**config.mk**
```make
export PLATFORM = asap7
export DESIGN_NAME = mult_const_seq
export DESIGN_NICKNAME = d
export VERILOG_FILES = /design/src/rtl/mult_const_pkg.sv /design/src/rtl/mult_coef_bank.sv /design/src/rtl/mult_const_seq.sv
export SDC_FILE = /design/constraint.sdc
export NUM_CORES = 1
export LEC_CHECK = 0
export BUFFER_PORTS_ARGS = -buffer_cell BUFx3_ASAP7_75t_R
export CAP_MARGIN = 20
export CELL_PAD_IN_SITES_DETAIL_PLACEMENT = 0
export CELL_PAD_IN_SITES_GLOBAL_PLACEMENT = 1
export CORE_ASPECT_RATIO = 1.5
export CORE_UTILIZATION = 49
export CORNER = BC
export CTS_BUF_LIST = BUFx16f_ASAP7_75t_R
export CTS_CLUSTER_DIAMETER = 5
export DETAILED_ROUTE_END_ITERATION = 8
export HOLD_SLACK_MARGIN = 3.0
export PLACE_DENSITY = 0.88
export SLEW_MARGIN = 40
export SYNTH_ARGS = -nofsm -noshare
export SYNTH_HDL_FRONTEND = slang
export SYNTH_SLANG_ARGS = --single-unit
```
**constraint.sdc**
```tcl
# times in ps, capacitances in fF
create_clock -name clk -period 815 [get_ports clk]
set_clock_uncertainty 10 [all_clocks]
set_input_delay 122.25 -clock clk [delete_from_list [all_inputs] [get_ports clk]]
set_output_delay 122.25 -clock clk [all_outputs]
set_load 2 [all_outputs]
```
**src/rtl/mult_const_pkg.sv**
```systemverilog
`default_nettype none
// ============================================================================
//  Module      : mult_const_pkg
//  Description : Shared types and helpers for the sequential constant
//                multiplier (FSM states, digit count, per-digit product).
//  Revision    : 1.0 - initial release
// ============================================================================
package mult_const_pkg;

    typedef enum logic [1:0] {
        IDLE = 2'd0,
        BUSY = 2'd1,
        DONE = 2'd2
    } state_t;

    function automatic int num_digits(input int coef_width, input int bits_per_cycle);
        return coef_width / bits_per_cycle;
    endfunction

    // Product of the operand with one coefficient digit group. The group that
    // holds the coefficient MSB carries negative weight on its top bit.
    function automatic logic signed [63:0] partial_product(
        input logic signed [63:0] operand,
        input logic [3:0]         digit,
        input int                 bits,
        input logic               is_last
    );
        logic signed [63:0] weight;
        weight = $signed({60'd0, digit});
        if (is_last && digit[2'(bits - 1)]) begin
            weight = weight - (64'sd1 <<< bits);
        end
        return operand * weight;
    endfunction

endpackage
`default_nettype wire

```
**src/rtl/mult_coef_bank.sv**
```systemverilog
`default_nettype none
// ============================================================================
//  Module      : mult_coef_bank
//  Description : NUM_COEFS x COEF_WIDTH coefficient register file with one
//                synchronous write port and one combinational read port.
//  Revision    : 1.0 - initial release
// ============================================================================
module mult_coef_bank #(
    parameter int COEF_WIDTH = 8,
    parameter int NUM_COEFS  = 4
) (
    input  logic                         clk,
    input  logic                         rst,
    input  logic                         i_we,
    input  logic [$clog2(NUM_COEFS)-1:0] i_waddr,
    input  logic [COEF_WIDTH-1:0]        i_wdata,
    input  logic [$clog2(NUM_COEFS)-1:0] i_raddr,
    output logic [COEF_WIDTH-1:0]        o_rdata
);

    localparam int c_ADDR_W = $clog2(NUM_COEFS);

    logic [COEF_WIDTH-1:0] r_mem [NUM_COEFS];
    logic                  w_wr_hit;
    logic                  w_rd_hit;

    // Only a non-power-of-two depth has unmapped addresses to guard against.
    generate
        if (NUM_COEFS == (2 ** c_ADDR_W)) begin : g_full_map
            assign w_wr_hit = i_we;
            assign w_rd_hit = 1'b1;
        end else begin : g_partial_map
            assign w_wr_hit = i_we && (int'(i_waddr) < NUM_COEFS);
            assign w_rd_hit = (int'(i_raddr) < NUM_COEFS);
        end
    endgenerate

    always_ff @(posedge clk) begin
        if (rst) begin
            for (int i = 0; i < NUM_COEFS; i++) begin
                r_mem[i] <= '0;
            end
        end else if (w_wr_hit) begin
            r_mem[i_waddr] <= i_wdata;
        end
    end

    assign o_rdata = w_rd_hit ? r_mem[i_raddr] : '0;

endmodule
`default_nettype wire

```
**src/rtl/mult_const_seq.sv**
```systemverilog
`default_nettype none
// ============================================================================
//  Module      : mult_const_seq
//  Description : Iterative shift-add signed multiplier, BITS_PER_CYCLE
//                coefficient bits per cycle, coefficient from a runtime bank.
//  Revision    : 1.0 - initial release
// ============================================================================
module mult_const_seq
    import mult_const_pkg::*;
#(
    parameter int IN_WIDTH       = 7,
    parameter int COEF_WIDTH     = 8,
    parameter int BITS_PER_CYCLE = 2,
    parameter int NUM_COEFS      = 4,
    parameter int OUT_WIDTH      = IN_WIDTH + COEF_WIDTH
) (
    input  logic                         clk,
    input  logic                         rst,
    input  logic                         in_valid,
    output logic                         in_ready,
    input  logic [IN_WIDTH-1:0]          inp,
    input  logic [$clog2(NUM_COEFS)-1:0] sel,
    input  logic                         coef_we,
    input  logic [$clog2(NUM_COEFS)-1:0] coef_addr,
    input  logic [COEF_WIDTH-1:0]        coef_wdata,
    output logic                         out_valid,
    input  logic                         out_ready,
    output logic [OUT_WIDTH-1:0]         out
);

    localparam int                c_N     = num_digits(COEF_WIDTH, BITS_PER_CYCLE);
    localparam int                c_CNT_W = (c_N > 1) ? $clog2(c_N) : 1;
    localparam logic [c_CNT_W-1:0] c_LAST = c_CNT_W'(c_N - 1);

    state_t                       r_state;
    logic signed [IN_WIDTH-1:0]   r_inp;
    logic [COEF_WIDTH-1:0]        r_coef;
    logic signed [OUT_WIDTH-1:0]  r_acc;
    logic [c_CNT_W-1:0]           r_count;
    logic                         r_in_ready;
    logic                         r_out_valid;
    logic signed [OUT_WIDTH-1:0]  r_out;

    logic [COEF_WIDTH-1:0]        w_rd_coef;
    logic                         w_last;
    logic [3:0]                   w_digit;
    logic signed [63:0]           w_pp;
    logic signed [OUT_WIDTH-1:0]  w_acc_next;

    mult_coef_bank #(
        .COEF_WIDTH (COEF_WIDTH),
        .NUM_COEFS  (NUM_COEFS)
    ) u_bank (
        .clk     (clk),
        .rst     (rst),
        .i_we    (coef_we),
        .i_waddr (coef_addr),
        .i_wdata (coef_wdata),
        .i_raddr (sel),
        .o_rdata (w_rd_coef)
    );

    // r_coef shifts right each iteration, so the current digit is always at the bottom.
    // Accumulation wraps at OUT_WIDTH; the final sum always fits, so it is exact.
    always_comb begin
        w_last     = (r_count == c_LAST);
        w_digit    = 4'(r_coef[BITS_PER_CYCLE-1:0]);
        w_pp       = partial_product(64'(r_inp), w_digit, BITS_PER_CYCLE, w_last);
        w_acc_next = r_acc + OUT_WIDTH'(w_pp <<< (int'(r_count) * BITS_PER_CYCLE));
    end

    always_ff @(posedge clk) begin
        if (rst) begin
            r_state     <= IDLE;
            r_in_ready  <= 1'b1;
            r_out_valid <= 1'b0;
            r_out       <= '0;
            r_acc       <= '0;
            r_count     <= '0;
            r_inp       <= '0;
            r_coef      <= '0;
        end else begin
            case (r_state)
                IDLE: begin
                    if (in_valid && r_in_ready) begin
                        r_inp      <= inp;
                        r_coef     <= w_rd_coef;
                        r_acc      <= '0;
                        r_count    <= '0;
                        r_in_ready <= 1'b0;
                        r_state    <= BUSY;
                    end
                end
                BUSY: begin
                    r_acc   <= w_acc_next;
                    r_coef  <= r_coef >> BITS_PER_CYCLE;
                    r_count <= r_count + c_CNT_W'(1);
                    if (w_last) begin
                        r_out       <= w_acc_next;
                        r_out_valid <= 1'b1;
                        r_state     <= DONE;
                    end
                end
                DONE: begin
                    if (out_ready) begin
                        r_out_valid <= 1'b0;
                        r_in_ready  <= 1'b1;
                        r_state     <= IDLE;
                    end
                end
                default: begin
                    r_state     <= IDLE;
                    r_in_ready  <= 1'b1;
                    r_out_valid <= 1'b0;
                end
            endcase
        end
    end

    assign in_ready  = r_in_ready;
    assign out_valid = r_out_valid;
    assign out       = r_out;

endmodule
`default_nettype wire

```
Word level (Yosys, flattened, before mapping)
Memory sizes are Yosys's and may differ from the RTL's.
Cells that the tools add are included.
{ "classes": {"n_addsub": 3, "n_mul": 1, "n_eq_ne": 6, "n_shift": 1, "n_mux": 25, "bitwise": 2, "n_reduce_logical": 11} }
{ "op_table": {"columns": ["operator", "count"], "rows": [
  ["7-bit by 64-bit multiplier with 64-bit output", 1],
  ["64-bit two-way mux", 1],
  ["64-bit by 3-bit <<< shifter with 15-bit output", 1],
  ["15-bit case mux with 2 select lines", 1],
  ["8-bit two-way mux", 2],
  ["8-bit case mux with 2 select lines", 1],
  ["15-bit adder", 1],
  ["15-bit two-way mux", 1],
  ["1-bit two-way mux", 10],
  ["2-bit two-way mux", 5],
  ["3-bit AND reduction", 3],
  ["8-bit OR reduction", 1],
  ["2-bit != test (second input constant)", 3],
  ["1-bit case mux with 3 select lines", 2],
  ["2-bit case mux with 3 select lines", 1],
  ["2-bit AND reduction", 3],
  ["2-bit equality test (second input constant)", 2],
  ["2-bit case mux with 2 select lines", 1],
  ["2-bit by 3-bit subtractor with 4-bit output (second input constant)", 1],
  ["2-bit by 1-bit adder with 2-bit output (second input constant)", 1],
  ["2-bit by 1-bit equality test with 1-bit output (second input constant)", 1],
  ["1-bit logical AND", 2],
  ["2-bit logical NOT", 1],
  ["1-bit NOT", 2],
  ["2-bit nonzero test", 1]
]} }
{ "word_totals": {"ff_bits": 51, "ram_bits": 32, "inputBits": 24, "output_inout_bits": 17, "word_cells": 58, "memories": 1} }
{ "memory_table": {"columns": ["name", "depth", "word_bits", "read_ports", "rd_ports_with_merged_regs", "write_ports", "line_no", "rtl"], "rows": [
  ["u_bank.r_mem", 4, 8, 1, 0, 4, "mult_coef_bank.sv:23", "logic [COEF_WIDTH-1:0] r_mem [NUM_COEFS];"]
]} }

Longest topological paths before layout
Gate-level depths: netlist of run 1.
{ "depth": {"word_depth": 7, "mapped_depth": 25, "mapped_depth_nobuf": 22} }

Cells and area by module
From an unflattened synthesis of run 1, not the netlist that was laid out.
{ "unflattened": {"cells_unflattened": 797, "hier_area_um2": 98.255} }
{ "by_module_without_submodules": {"columns": ["mod", "instances", "cells_each", "area_each_um2", "seq_area_each_um2"], "rows": [
  ["mult_const_seq", 1, 578, 71.223, 14.872],
  ["mult_coef_bank", 1, 219, 27.031, 9.331]
]} }

Worst setup path after synthesis of run 1
No wires, ideal clock.
{ "synth_path": {"path_kind": "register -> register", "from": "register r_coef[1]", "to": "register r_acc[14]", "setup_time_ps": 9.2, "arrival_ps": 615.0, "t_required_ps": 795.8, "setup_slack_ps": 180.7, "path_stages_with_launch": 25, "n_path_buf": 4, "synth_period_minus_slack_ps": 634.3, "cell_sequence": "DFFHQNx1 > BUFx6f > OR3x1 > BUFx6f > NOR2x2 > INVx3 > BUFx2 > FAx1 > OAI21x1 > AO21x1 > AO21x1 > FAx1 > XOR2x2 > OR3x1 > INVx6 > AO221x1 > BUFx2 > OR3x1 > OA211x2 > OA211x2 > XNOR2x1 > AND5x1 > OA211x2 > OR5x1 > AO32x1"} }
{ "synth_between": {"elab_chain_len": 6, "elab_cells_between_ends": 7, "cone_classes": "add/sub: 2; mul: 1; shift: 1; mux: 2; reduce/logical: 1"} }
{ "synth_lines": {"columns": ["item", "line_no", "rtl"], "rows": [
  ["start, declared", "mult_const_seq.sv:37", "logic [COEF_WIDTH-1:0] r_coef;"],
  ["start signal, assigned", "mult_const_seq.sv:87", "r_coef <= w_rd_coef;"],
  ["start signal, assigned", "mult_const_seq.sv:96", "r_coef <= r_coef >> BITS_PER_CYCLE;"],
  ["2-bit by 3-bit subtractor with 4-bit output or 1-bit logical AND (tied branches)", "mult_const_pkg.sv:31, mult_const_pkg.sv:30", null],
  ["64-bit two-way mux *", "mult_const_pkg.sv:30", "if (is_last && digit[2'(bits - 1)]) begin"],
  ["7-bit by 64-bit multiplier with 64-bit output *", "mult_const_pkg.sv:33", "return operand * weight;"],
  ["64-bit by 3-bit <<< shifter with 15-bit output *", "mult_const_seq.sv:69", "w_acc_next = r_acc + OUT_WIDTH'(w_pp <<< (int'(r_count) * BITS_PER_CYCLE));"],
  ["15-bit adder *", "mult_const_seq.sv:69", null],
  ["15-bit case mux with 2 select lines *", "mult_const_seq.sv:83", "case (r_state)"],
  ["end signal, assigned", "mult_const_seq.sv:95", "r_acc <= w_acc_next;"],
  ["end, declared", "mult_const_seq.sv:38", "logic signed [OUT_WIDTH-1:0] r_acc;"]
]} }
Every way passes the cells marked *; elsewhere a longest branch is shown, timed or not.
A chain may end at the register's enable or synchronous reset.

Worst setup path in the final report of run 1
{ "layout_path": {"from": "register r_count[1]", "to": "register r_acc[14]"} }
{ "layout_between": {"elab_chain_len": 7} }
{ "layout_lines": {"columns": ["item", "line_no", "rtl"], "rows": [
  ["start, declared", "mult_const_seq.sv:39", "logic [c_CNT_W-1:0] r_count;"],
  ["start signal, assigned", "mult_const_seq.sv:97", "r_count <= r_count + c_CNT_W'(1);"],
  ["2-bit equality test", "mult_const_seq.sv:66", "w_last = (r_count == c_LAST);"],
  ["1-bit logical AND", "mult_const_pkg.sv:30", null],
  ["64-bit two-way mux", "mult_const_pkg.sv:30", null],
  ["7-bit by 64-bit multiplier with 64-bit output", "mult_const_pkg.sv:33", null],
  ["64-bit by 3-bit <<< shifter with 15-bit output *", "mult_const_seq.sv:69", null],
  ["15-bit adder *", "mult_const_seq.sv:69", null],
  ["15-bit case mux with 2 select lines *", "mult_const_seq.sv:83", null]
]} }
Marks and branches as above.

==> results.toml, run 1 <==
[finish]
fin_area_um2 = 97.69
drive_gt1_frac = 0.3871
nets = 766
fin_util = 0.5384
stdcell_count = 853
synthToLayoutAreaGrowth_pct = 8.520
n_antenna_cell = 0

[place]
io_buffers = 40
place_ws_ps = 91.93
dp_hpwl_um = 1362
placed_cell_area_um2 = 93.55
place_congestion = 0.5564
dpl.cell_count = 837

[sta]
fmax_ghz = 1.372
tns_ps = 0
worst_pin_slew_ps = 143.4
setup_violations = 0
fin_crit_ps = 728.7
rsz0062_at_grt = "false"
slew_headroom = 0.5518
whs_ps = 27.36
timing_hold_violations_final = 0
setup_slack_ps = 86.33
slew_violations = 0
period_share = 0.8941

[critical_path]
end_kind = "flip-flop"
worstSetupPathType = "flip-flop to flip-flop"
critical_path_required_ps = 838
crit_slowest_cell = "FAx1"
cp_max_fo = 21
cp_cell_sequence = "BUFx3, OR3x1, NOR2x2, INVx3, FAx1, XNOR2x2, XNOR2x2, FAx1, OR2x2, AO211x2, OA33x2, OA211x2, NAND2x2, AOI211x1, OR3x1, AO21x2, AND5x1, OR5x1, AO32x1"
reg2reg_depth = 19
critPathLaunch = "r_count[1]$_SDFFE_PP0P_"
cp_top_family = "simple AND/OR/NAND/NOR gates"
cp_slowest_stage_delay_ps = 95
start_kind = "flip-flop"
path_depth = 19
reg2reg_to = "r_acc[14]$_SDFFE_PP0P_"
cp.arrival_ps = 752
rrSetupSlack_ps = 86
crit_end = "r_acc[14]$_SDFFE_PP0P_"
r2r-start = "r_count[1]$_SDFFE_PP0P_"
cp_num_buf_inv = 2

[yosys]
synthTopCellsByArea = "DFFHQNx1, OA21x2, XNOR2x2, OA211x2, INVx1"
synth.distinct_cells = 48
synthTopCellsByCount = "INVx1, DFFHQNx1, OA21x2, BUFx2, NAND2x1"
synthArstFlopShare = 0
synth_top_area_share = 0.2689
syn_inst = 721
netlist_area_um2 = 90.02
synth_ff_type = "DFFHQNx1"
synth.most_common_cell = "INVx1"
postSynthAreaPerCell_um2 = 0.1249
ys_warn_count = 1
ys_ff_latch = 83
syn_nets = 761
synth_area_leader_cell = "DFFHQNx1"
yosysSeqAreaShare = 0.2689

[grt]
grt_max_degree = 41
grt_pass1_wl_um = 2799
overflow = 0
grt_pass1_vias = 5997
grt.total_usage = 0.08727

[clock_tree]
root_buffer = "BUFx16f"
cts_setup_buffers = 0
cts_resized = 0
h-tree-depth = 3
cts_hold_buf = 0
clock_latency_ps = 42
cts.path.max_buffers = 2
cts-buffers-inserted = 9
clk_pin_slew_ps = 10
cts_tree = "done"
cts_sinks = 83

[outcome]
status = "completed"

[routing]
wl_um = 1718
dr.pass1.iters = 4
vias_per_cell = 7.342
dr_wl_m3_um = 1030
final_antenna_net_count = 0
drt_iter0_drc = 158
num_vias = 6263
wl_m2_um = 566
drc = 0
m4_length_um = 81
wire_per_inst_um = 2.014

[power]
p_leak_nw = 65.63
powerDensity_nw_per_um2 = 4882
peakVddDrop_uv = 2052
p_total_uw = 476.9

[floorplan]
coreArea_um2 = 181.4
die_h_um = 18.60
die_area_um2 = 243.0
ios = 41
rows = 61
initial_core_util = 0.4961
die_w_um = 13.07

[hold_path]
hp-class = "flip-flop to flip-flop"

[run]
drv_cap = 0
-- registers in the layout, summed over array words and instances (netlist names) --
| signal | flops |
|---|---|
| u_bank.r_mem | 32 |
| r_state | 2 |
| r_coef | 8 |
| r_count | 2 |
| out_valid | 1 |
| out | 15 |
| r_acc | 15 |
| r_inp | 7 |
| in_ready | 1 |
-- area by class of cell --
cell class	count	area (um2)
inverter	88	3.951
fill	924	83.75
sequential	83	24.20
clock buffer	10	3.208
timing repair buffer	46	4.141
clock inverter	6	0.9331
multi-input combinational	498	57.69
tap	122	3.558
-- power breakdown --
| group | internal, mW | switching [mW] |
|---|---|---|
| Sequential | 0.166 | 0.00961 |
| Clock | 0.116 | 0.0732 |
| Combinational | 0.0550 | 0.0577 |
-- routing by layer --
| metal | vias to the layer above | global-route usage | share of wire |
|---|---|---|---|
| M2 | 3531 | 0.1652 | 0.33 |
| M3 | 233 | 0.2131 | 0.60 |
| M1 | 2456 | - | - |
| M6 | 0 | 0 | 0 |
| M4 | 43 | 0.01657 | 0.047 |
| M5 | 0 | 0.02068 | 0.024 |
| M7 | - | 0 | 0 |
-- cells by family after synthesis --
| group | count (synthesis) | synth area share |
|---|---|---|
| flip-flops | 83 | 0.2689 |
| AO/OA/AOI/OAI | 225 | 0.3022 |
| AND/OR/NAND/NOR | 210 | 0.2201 |
| adder cells (fa/ha/maj) | 22 | 0.04503 |
| XOR/XNOR | 41 | 0.07353 |
| buffers and inverters | 140 | 0.09022 |
-- placed cells by master (no fill, tap or decap), types with 16 or more instances in the layout --
cell type / n
DFFHQNx1: 83
OA21x2: 57
OR3x1: 26
OR2x2: 24
BUFx3: 44
NOR2x1: 31
OA211x2: 34
INVx1: 86
XNOR2x2: 28
AND2x2: 36
AO21x1: 34
NAND2x1: 39
FAx1: 16
OAI21x1: 29
AND3x1: 16
-- how the worst min path moves through the flow --
| stage | from | end | slack [ps] | cells after the start |
|---|---|---|---|---|
| 2_1_floorplan | in_ready$_SDFFE_PP1P_ | in_ready$_SDFFE_PP1P_ | 26 | 1 |
| 3_3_place_gp | in_ready$_SDFFE_PP1P_ | in_ready$_SDFFE_PP1P_ | 27 | 1 |
| 3_5_place_dp | in_ready$_SDFFE_PP1P_ | in_ready$_SDFFE_PP1P_ | 27 | 1 |
| 4_1_cts | in_ready$_SDFFE_PP1P_ | in_ready$_SDFFE_PP1P_ | 27 | 1 |
| 5_1_grt | in_ready$_SDFFE_PP1P_ | in_ready$_SDFFE_PP1P_ | 29 | 1 |
| 6_report | in_ready$_SDFFE_PP1P_ | in_ready$_SDFFE_PP1P_ | 27 | 1 |
Note: power is estimated with default switching activity, not from simulation.
==> inputs of run 2 (changes only) <==
- CELL_PAD_IN_SITES_DETAIL_PLACEMENT: 0 -> 1
- CELL_PAD_IN_SITES_GLOBAL_PLACEMENT: 1 -> 2
- CORE_UTILIZATION: 49 -> 41
- PLACE_DENSITY: 0.88 -> 0.89
- clock period: 815 -> 801 ps (I/O delays scaled with it)
==> run 2 against run 1 <==
Net effect:
- count of clock-buffer cells in the layout did not move
- largest cell class unchanged
- setup slack improved by 21 ps
- power rose by 0.36%
- critical path type unchanged
- non-clock buffer count did not move
- via count fell by 0.62%
- fmax rose by 5.1%
- utilization fell by 8.4 points
==> results.toml, run 2 (synthesis gave the netlist of run 1 again) <==
[outcome]
status = "completed"

[clock_tree]
cts_setup_buffers = 0
clk_pin_slew_ps = 9
cts_resized = 0
cts.path.max_buffers = 2
cts-buffers-inserted = 9
cts_tree = "done"
root_buffer = "BUFx16f"
cts_hold_buf = 0
clock_latency_ps = 40
cts_sinks = 83
h-tree-depth = 3

[routing]
drt_iter0_drc = 110
wire_per_inst_um = 2.196
drc = 0
vias_per_cell = 7.212
wl_um = 1895
final_antenna_net_count = 0
dr.pass1.iters = 4
num_vias = 6224

[finish]
nets = 766
top_register = "u_bank.r_mem"
largest_register_ffs = 32
synthToLayoutAreaGrowth_pct = 8.212
drive_gt1_frac = 0.3830
n_antenna_cell = 0
final_cell_mix = "INVx1, DFFHQNx1, OA21x2, BUFx3, NAND2x1"
nFillCells = 1369
stdcell_count = 863
layout_commonest_cell = "INVx1"

[sta]
worst_pin_slew_ps = 142.9
whs_ps = 28.42
setup_violations = 0
slew_headroom = 0.5534
fmax_ghz = 1.442
fin_crit_ps = 693.3
period_share = 0.8655
tns_ps = 0
slew_violations = 0
rsz0062_at_grt = "false"
timing_hold_violations_final = 0

[grt]
grt_pass1_wl_um = 3071
overflow = 0
grtUsagem2 = 0.1518
grt.m4_usage = 0.01992
grt_pass1_vias = 6325
grt_util_m3 = 0.2043
grt_max_degree = 41
grt.total_usage = 0.08334
top_usage_layer = "M3"

[floorplan]
rows = 66
ios = 41
initial_core_util = 0.4195
die_area_um2 = 284.0
die_w_um = 14.10
die_h_um = 20.15
coreArea_um2 = 214.6

[hold_path]
min_to = "in_ready$_SDFFE_PP1P_"
hp-class = "flip-flop to flip-flop"
hp-start = "in_ready$_SDFFE_PP1P_"
min_path_cells = 1

[critical_path]
cp_max_fo = 16
reg2reg_to = "r_acc[14]$_SDFFE_PP0P_"
cp_cell_sequence = "OR3x1, NOR2x2, INVx3, FAx1, XNOR2x2, XNOR2x2, FAx1, OR2x2, AO211x2, OA33x2, OA211x2, NAND2x2, AOI211x1, OR3x1, AO21x2, AND5x1, OR5x1, AO32x1"
start_kind = "flip-flop"
cp_num_buf_inv = 1
worstSetupPathType = "flip-flop to flip-flop"
r2r-start = "r_count[0]$_SDFFE_PP0P_"
cp_top_family = "simple AND/OR/NAND/NOR gates"
rrSetupSlack_ps = 108
cp.arrival_ps = 718
reg2reg_depth = 18
crit_slowest_cell = "FAx1"
end_kind = "flip-flop"
path_depth = 18
critical_path_required_ps = 826
cp_slowest_stage_delay_ps = 96

[power]
p_leak_nw = 65.45
powerDensity_nw_per_um2 = 4914
peakVddDrop_uv = 1450

[place]
place_congestion = 0.5536
dp_hpwl_um = 1506
dpl.cell_count = 847
io_buffers = 40

[run]
drv_cap = 0
run 2: changes by cell type in the layout (fill, tap and decap cells not counted):
cell / change
INVx2: -1
CKINVDCx5p33: -2
INVx1: +3
run 2: worst max path at each step:
stage                                         to                     from  slack, ps
after global placement    r_acc[14]$_SDFFE_PP0P_  r_count[0]$_SDFFE_PP0P_        122
after floorplan           r_acc[14]$_SDFFE_PP0P_   r_coef[1]$_SDFFE_PP0P_        167
after global routing      r_acc[14]$_SDFFE_PP0P_  r_count[0]$_SDFFE_PP0P_         91
after CTS                 r_acc[14]$_SDFFE_PP0P_  r_count[0]$_SDFFE_PP0P_        105
after detailed placement  r_acc[14]$_SDFFE_PP0P_  r_count[0]$_SDFFE_PP0P_        106
final                     r_acc[14]$_SDFFE_PP0P_  r_count[0]$_SDFFE_PP0P_        108
run 2: layout make-up:
class | count | area [um2] | share of cell area
Multi-Input combinational cell | 498 | 57.69 | 0.5923
Sequential cell | 83 | 24.20 | 0.2485
Timing Repair Buffer | 46 | 4.141 | 0.04251
Inverter | 88 | 3.951 | 0.04056
Tap cell | 132 | 3.849 | 0.03952
Clock buffer | 10 | 3.208 | 0.03293
Clock inverter | 6 | 0.3645 | 0.003742
run 2: report_power, final:
group | internal, mW | switching (mW) | leakage (nW)
combinational | 0.0559 | 0.0599 | 48.4
clock | 0.116 | 0.0682 | 3.47
sequential | 0.169 | 0.00988 | 13.6
run 2: worst register-to-register path: stages (launching register included):
cell      delay, ps
DFFHQNx1         38
OR3x1            45
NOR2x2           22
INVx3            23
FAx1             79
XNOR2x2          31
XNOR2x2          26
FAx1             96
OR2x2            40
AO211x2          18
OA33x2           24
OA211x2          42
NAND2x2          18
AOI211x1         48
OR3x1            34
AO21x2           20
AND5x1           18
OR5x1            34
AO32x1           23
run 2: through the flow:
stage          instance area [um2]  utilization  power, mW  setup slack [ps]
6_report                     97.41       0.4539     0.4787             107.7
5_1_grt                      97.41       0.4539     0.4912             90.66
4_1_cts                      97.41       0.4539     0.4810             104.6
3_5_place_dp                 93.84       0.4373     0.2985             105.8
3_3_place_gp                 93.55       0.4359     0.2961             121.8
2_1_floorplan                90.02            -     0.2854             166.7
run 2: per-layer routing:
metal | up-vias | wire (um)
M4 | 48 | 79
M1 | 2459 | -
M3 | 192 | 1134
M2 | 3525 | 636
M6 | 0 | 0
M7 | - | 0
M5 | 0 | 45
==> inputs of run 3 (changes only) <==
- ABC_AREA: not set -> 1
- CORE_UTILIZATION: 41 -> 40
- PLACE_DENSITY: 0.89 -> 0.88
==> run 3 against run 2 <==
Net effect:
- combinational power decreased by 25%
- critical path depth increased by 4
- clock power decreased by 3%
- final cell count decreased by 1.2%
- synthesized area decreased by 8.2%
- global-route usage decreased by 0.50 points
- setup slack improved by 5.6 ps
- register-to-register slack improved by 6 ps
==> results.toml, run 3 <==
[power]
p_total_uw = 438.1
peakVddDrop_uv = 1421
p_leak_nw = 59.47
powerDensity_nw_per_um2 = 4810

[routing]
dr.pass1.iters = 3
num_vias = 5581
wire_per_inst_um = 1.926
m4_length_um = 54
top_layer_used = "M5"
wl_um = 1643
vias_per_cell = 6.543
drt_iter0_drc = 74
dr_wl_m3_um = 1025
wl_m2_um = 522
drc = 0
final_antenna_net_count = 0

[finish]
multi_input_area_um2 = 50.04
n_antenna_cell = 0
largest_register_ffs = 32
nFillCells = 1360
stdcell_count = 853
nets = 760
top_register = "u_bank.r_mem"
fin_area_um2 = 91.10
final_cell_mix = "INVx1, DFFHQNx1, NAND2x1, AOI21x1"
drive_gt1_frac = 0.2497
synthToLayoutAreaGrowth_pct = 10.25
register_area_um2 = 24.20
layout_commonest_cell = "INVx1"

[sta]
slew_headroom = 0.4538
timing_hold_violations_final = 0
worst_pin_slew_ps = 174.8
setup_slack_ps = 113.3
tns_ps = 0
fmax_ghz = 1.454
rsz0062_at_grt = "false"
period_share = 0.8586
slew_violations = 0
fin_crit_ps = 687.7
setup_violations = 0

[critical_path]
cp_max_fo = 15
crit_top_cell = "FAx1"
worstSetupPathType = "flip-flop to flip-flop"
crit_slowest_cell = "DFFHQNx1"
cp_cell_sequence = "NOR2x2, NAND2x2, INVx2, AO21x1, AND2x2, NOR2x1, FAx1, INVx1, NOR3x1, NOR2x1, FAx1, NOR2x1, AO21x1, AO22x1, FAx1, FAx1, OAI21x1, AOI21x1, AO21x1, XOR2x2, NAND2x1, AOI21x1"
critical_path_required_ps = 815
reg2reg_to = "r_acc[11]$_SDFFE_PP0P_"
reg2reg_depth = 22
rrSetupSlack_ps = 113
start_kind = "flip-flop"
end_kind = "flip-flop"
cp_slowest_stage_delay_ps = 82
r2r-start = "r_count[1]$_SDFFE_PP0P_"
cp.arrival_ps = 702

[yosys]
ys_ff_latch = 83
synth_area_leader_cell = "DFFHQNx1"
synth_ff_type = "DFFHQNx1"
postSynthAreaPerCell_um2 = 0.1189
synthArstFlopShare = 0
ys_warn_count = 1
syn_inst = 695
synthTopCellsByArea = "DFFHQNx1, INVx1, AOI21x1, NAND2x1, AO32x1"
netlist_area_um2 = 82.63
yosysSeqAreaShare = 0.2929
synthTopCellsByCount = "INVx1, DFFHQNx1, NAND2x1, AOI21x1"
synth.distinct_cells = 30
synth_top_area_share = 0.2929
syn_nets = 735
synth.most_common_cell = "INVx1"

[hold_path]
min_path_cells = 1
hp-class = "flip-flop to flip-flop"
hp-start = "out[14]$_SDFFE_PP0P_"
min_to = "out[14]$_SDFFE_PP0P_"

[clock_tree]
cts.path.max_buffers = 2
h-tree-depth = 3
root_buffer = "BUFx16f"
cts-buffers-inserted = 9
cts_sinks = 83
cts_tree = "done"
cts_hold_buf = 0
clk_pin_slew_ps = 9
clock_latency_ps = 38
cts_resized = 0
cts_setup_buffers = 0

[run]
drv_cap = 0

[floorplan]
rows = 64
die_area_um2 = 269.2
coreArea_um2 = 201.6
die_w_um = 13.73
die_h_um = 19.60
initial_core_util = 0.4099
ios = 41

[grt]
overflow = 0
grt_pass1_wl_um = 2761
grt.total_usage = 0.07830
grt_pass1_vias = 5908
grt_max_degree = 34

[place]
dp_hpwl_um = 1382
place_congestion = 0.5429
place_ws_ps = 111.6
placed_cell_area_um2 = 87.67
io_buffers = 40
dpl.cell_count = 837

[outcome]
status = "completed"
run 3: cell count changes after synthesis, moves of 22 or more:
cell     change
INVx1       +47
OR3x1       -26
AOI21x1     +37
BUFx2       -22
AO32x1      +33
OA211x2     -31
OA21x2      -32
run 3: how the worst max path moves through the flow:
stage | start | to | slack, ps | cells after the start
final | r_count[1]$_SDFFE_PP0P_ | r_acc[11]$_SDFFE_PP0P_ | 113 | 22
after global placement | r_count[1]$_SDFFE_PP0P_ | r_acc[11]$_SDFFE_PP0P_ | 121 | 22
after CTS | r_count[1]$_SDFFE_PP0P_ | r_acc[11]$_SDFFE_PP0P_ | 106 | 22
after floorplan | r_count[0]$_SDFFE_PP0P_ | r_acc[11]$_SDFFE_PP0P_ | 232 | 24
after detailed placement | r_count[1]$_SDFFE_PP0P_ | r_acc[11]$_SDFFE_PP0P_ | 112 | 22
after global routing | r_count[1]$_SDFFE_PP0P_ | r_acc[11]$_SDFFE_PP0P_ | 77 | 22
run 3: cell type report:
class,instances,area share
clock inverter,7,0.005922
inverter,139,0.06802
timing repair buffer,40,0.03841
tap,128,0.04097
multi-input combinational,447,0.5493
sequential,83,0.2657
clock buffer,9,0.03169
run 3: report_power, final:
group          leakage, nW  total (mW)  internal, mW  switching (mW)
clock                 3.31       0.178         0.106          0.0716
combinational         42.6      0.0867        0.0362          0.0504
sequential            13.6       0.173         0.166         0.00716
total                 59.5       0.438         0.309           0.129
run 3: metrics by stage:
step / utilization / hold slack [ps]
after CTS: 0.4520 / 25.28
after global routing: 0.4520 / 26.38
after floorplan: - / 24.02
after global placement: 0.4350 / 25.26
final: 0.4520 / 25.06
after detailed placement: 0.4350 / 25.06
run 3: kinds of logic (layout without fill, tap and decap cells):
group	Yosys count	in the layout	share of synthesized area
adders and majority gates	20	20	0.04588
and+or+nand+nor	187	187	0.2137
DFF	83	83	0.2929
buffers and inverters	165	195	0.1015
AOI/OAI and AO/OA	210	210	0.2876
xor gates and xnor gates	30	30	0.05841
run 3: critical path, delay by kind of cell (launching register included):
family	cells	cell delay, ps
AO/OA/AOI/OAI	7	133
AND/OR/NAND/NOR	8	186
flip-flops	1	82
XOR/XNOR	1	26
buffers and inverters	2	47
adder cells (fa/ha/maj)	4	183
run 3: per-layer routing:
metal | up-vias | track usage
M7 | - | 0
M6 | 0 | 0
M5 | 0 | 0.02093
M4 | 35 | 0.01410
M3 | 139 | 0.2046
M2 | 3114 | 0.1308
M1 | 2293 | -
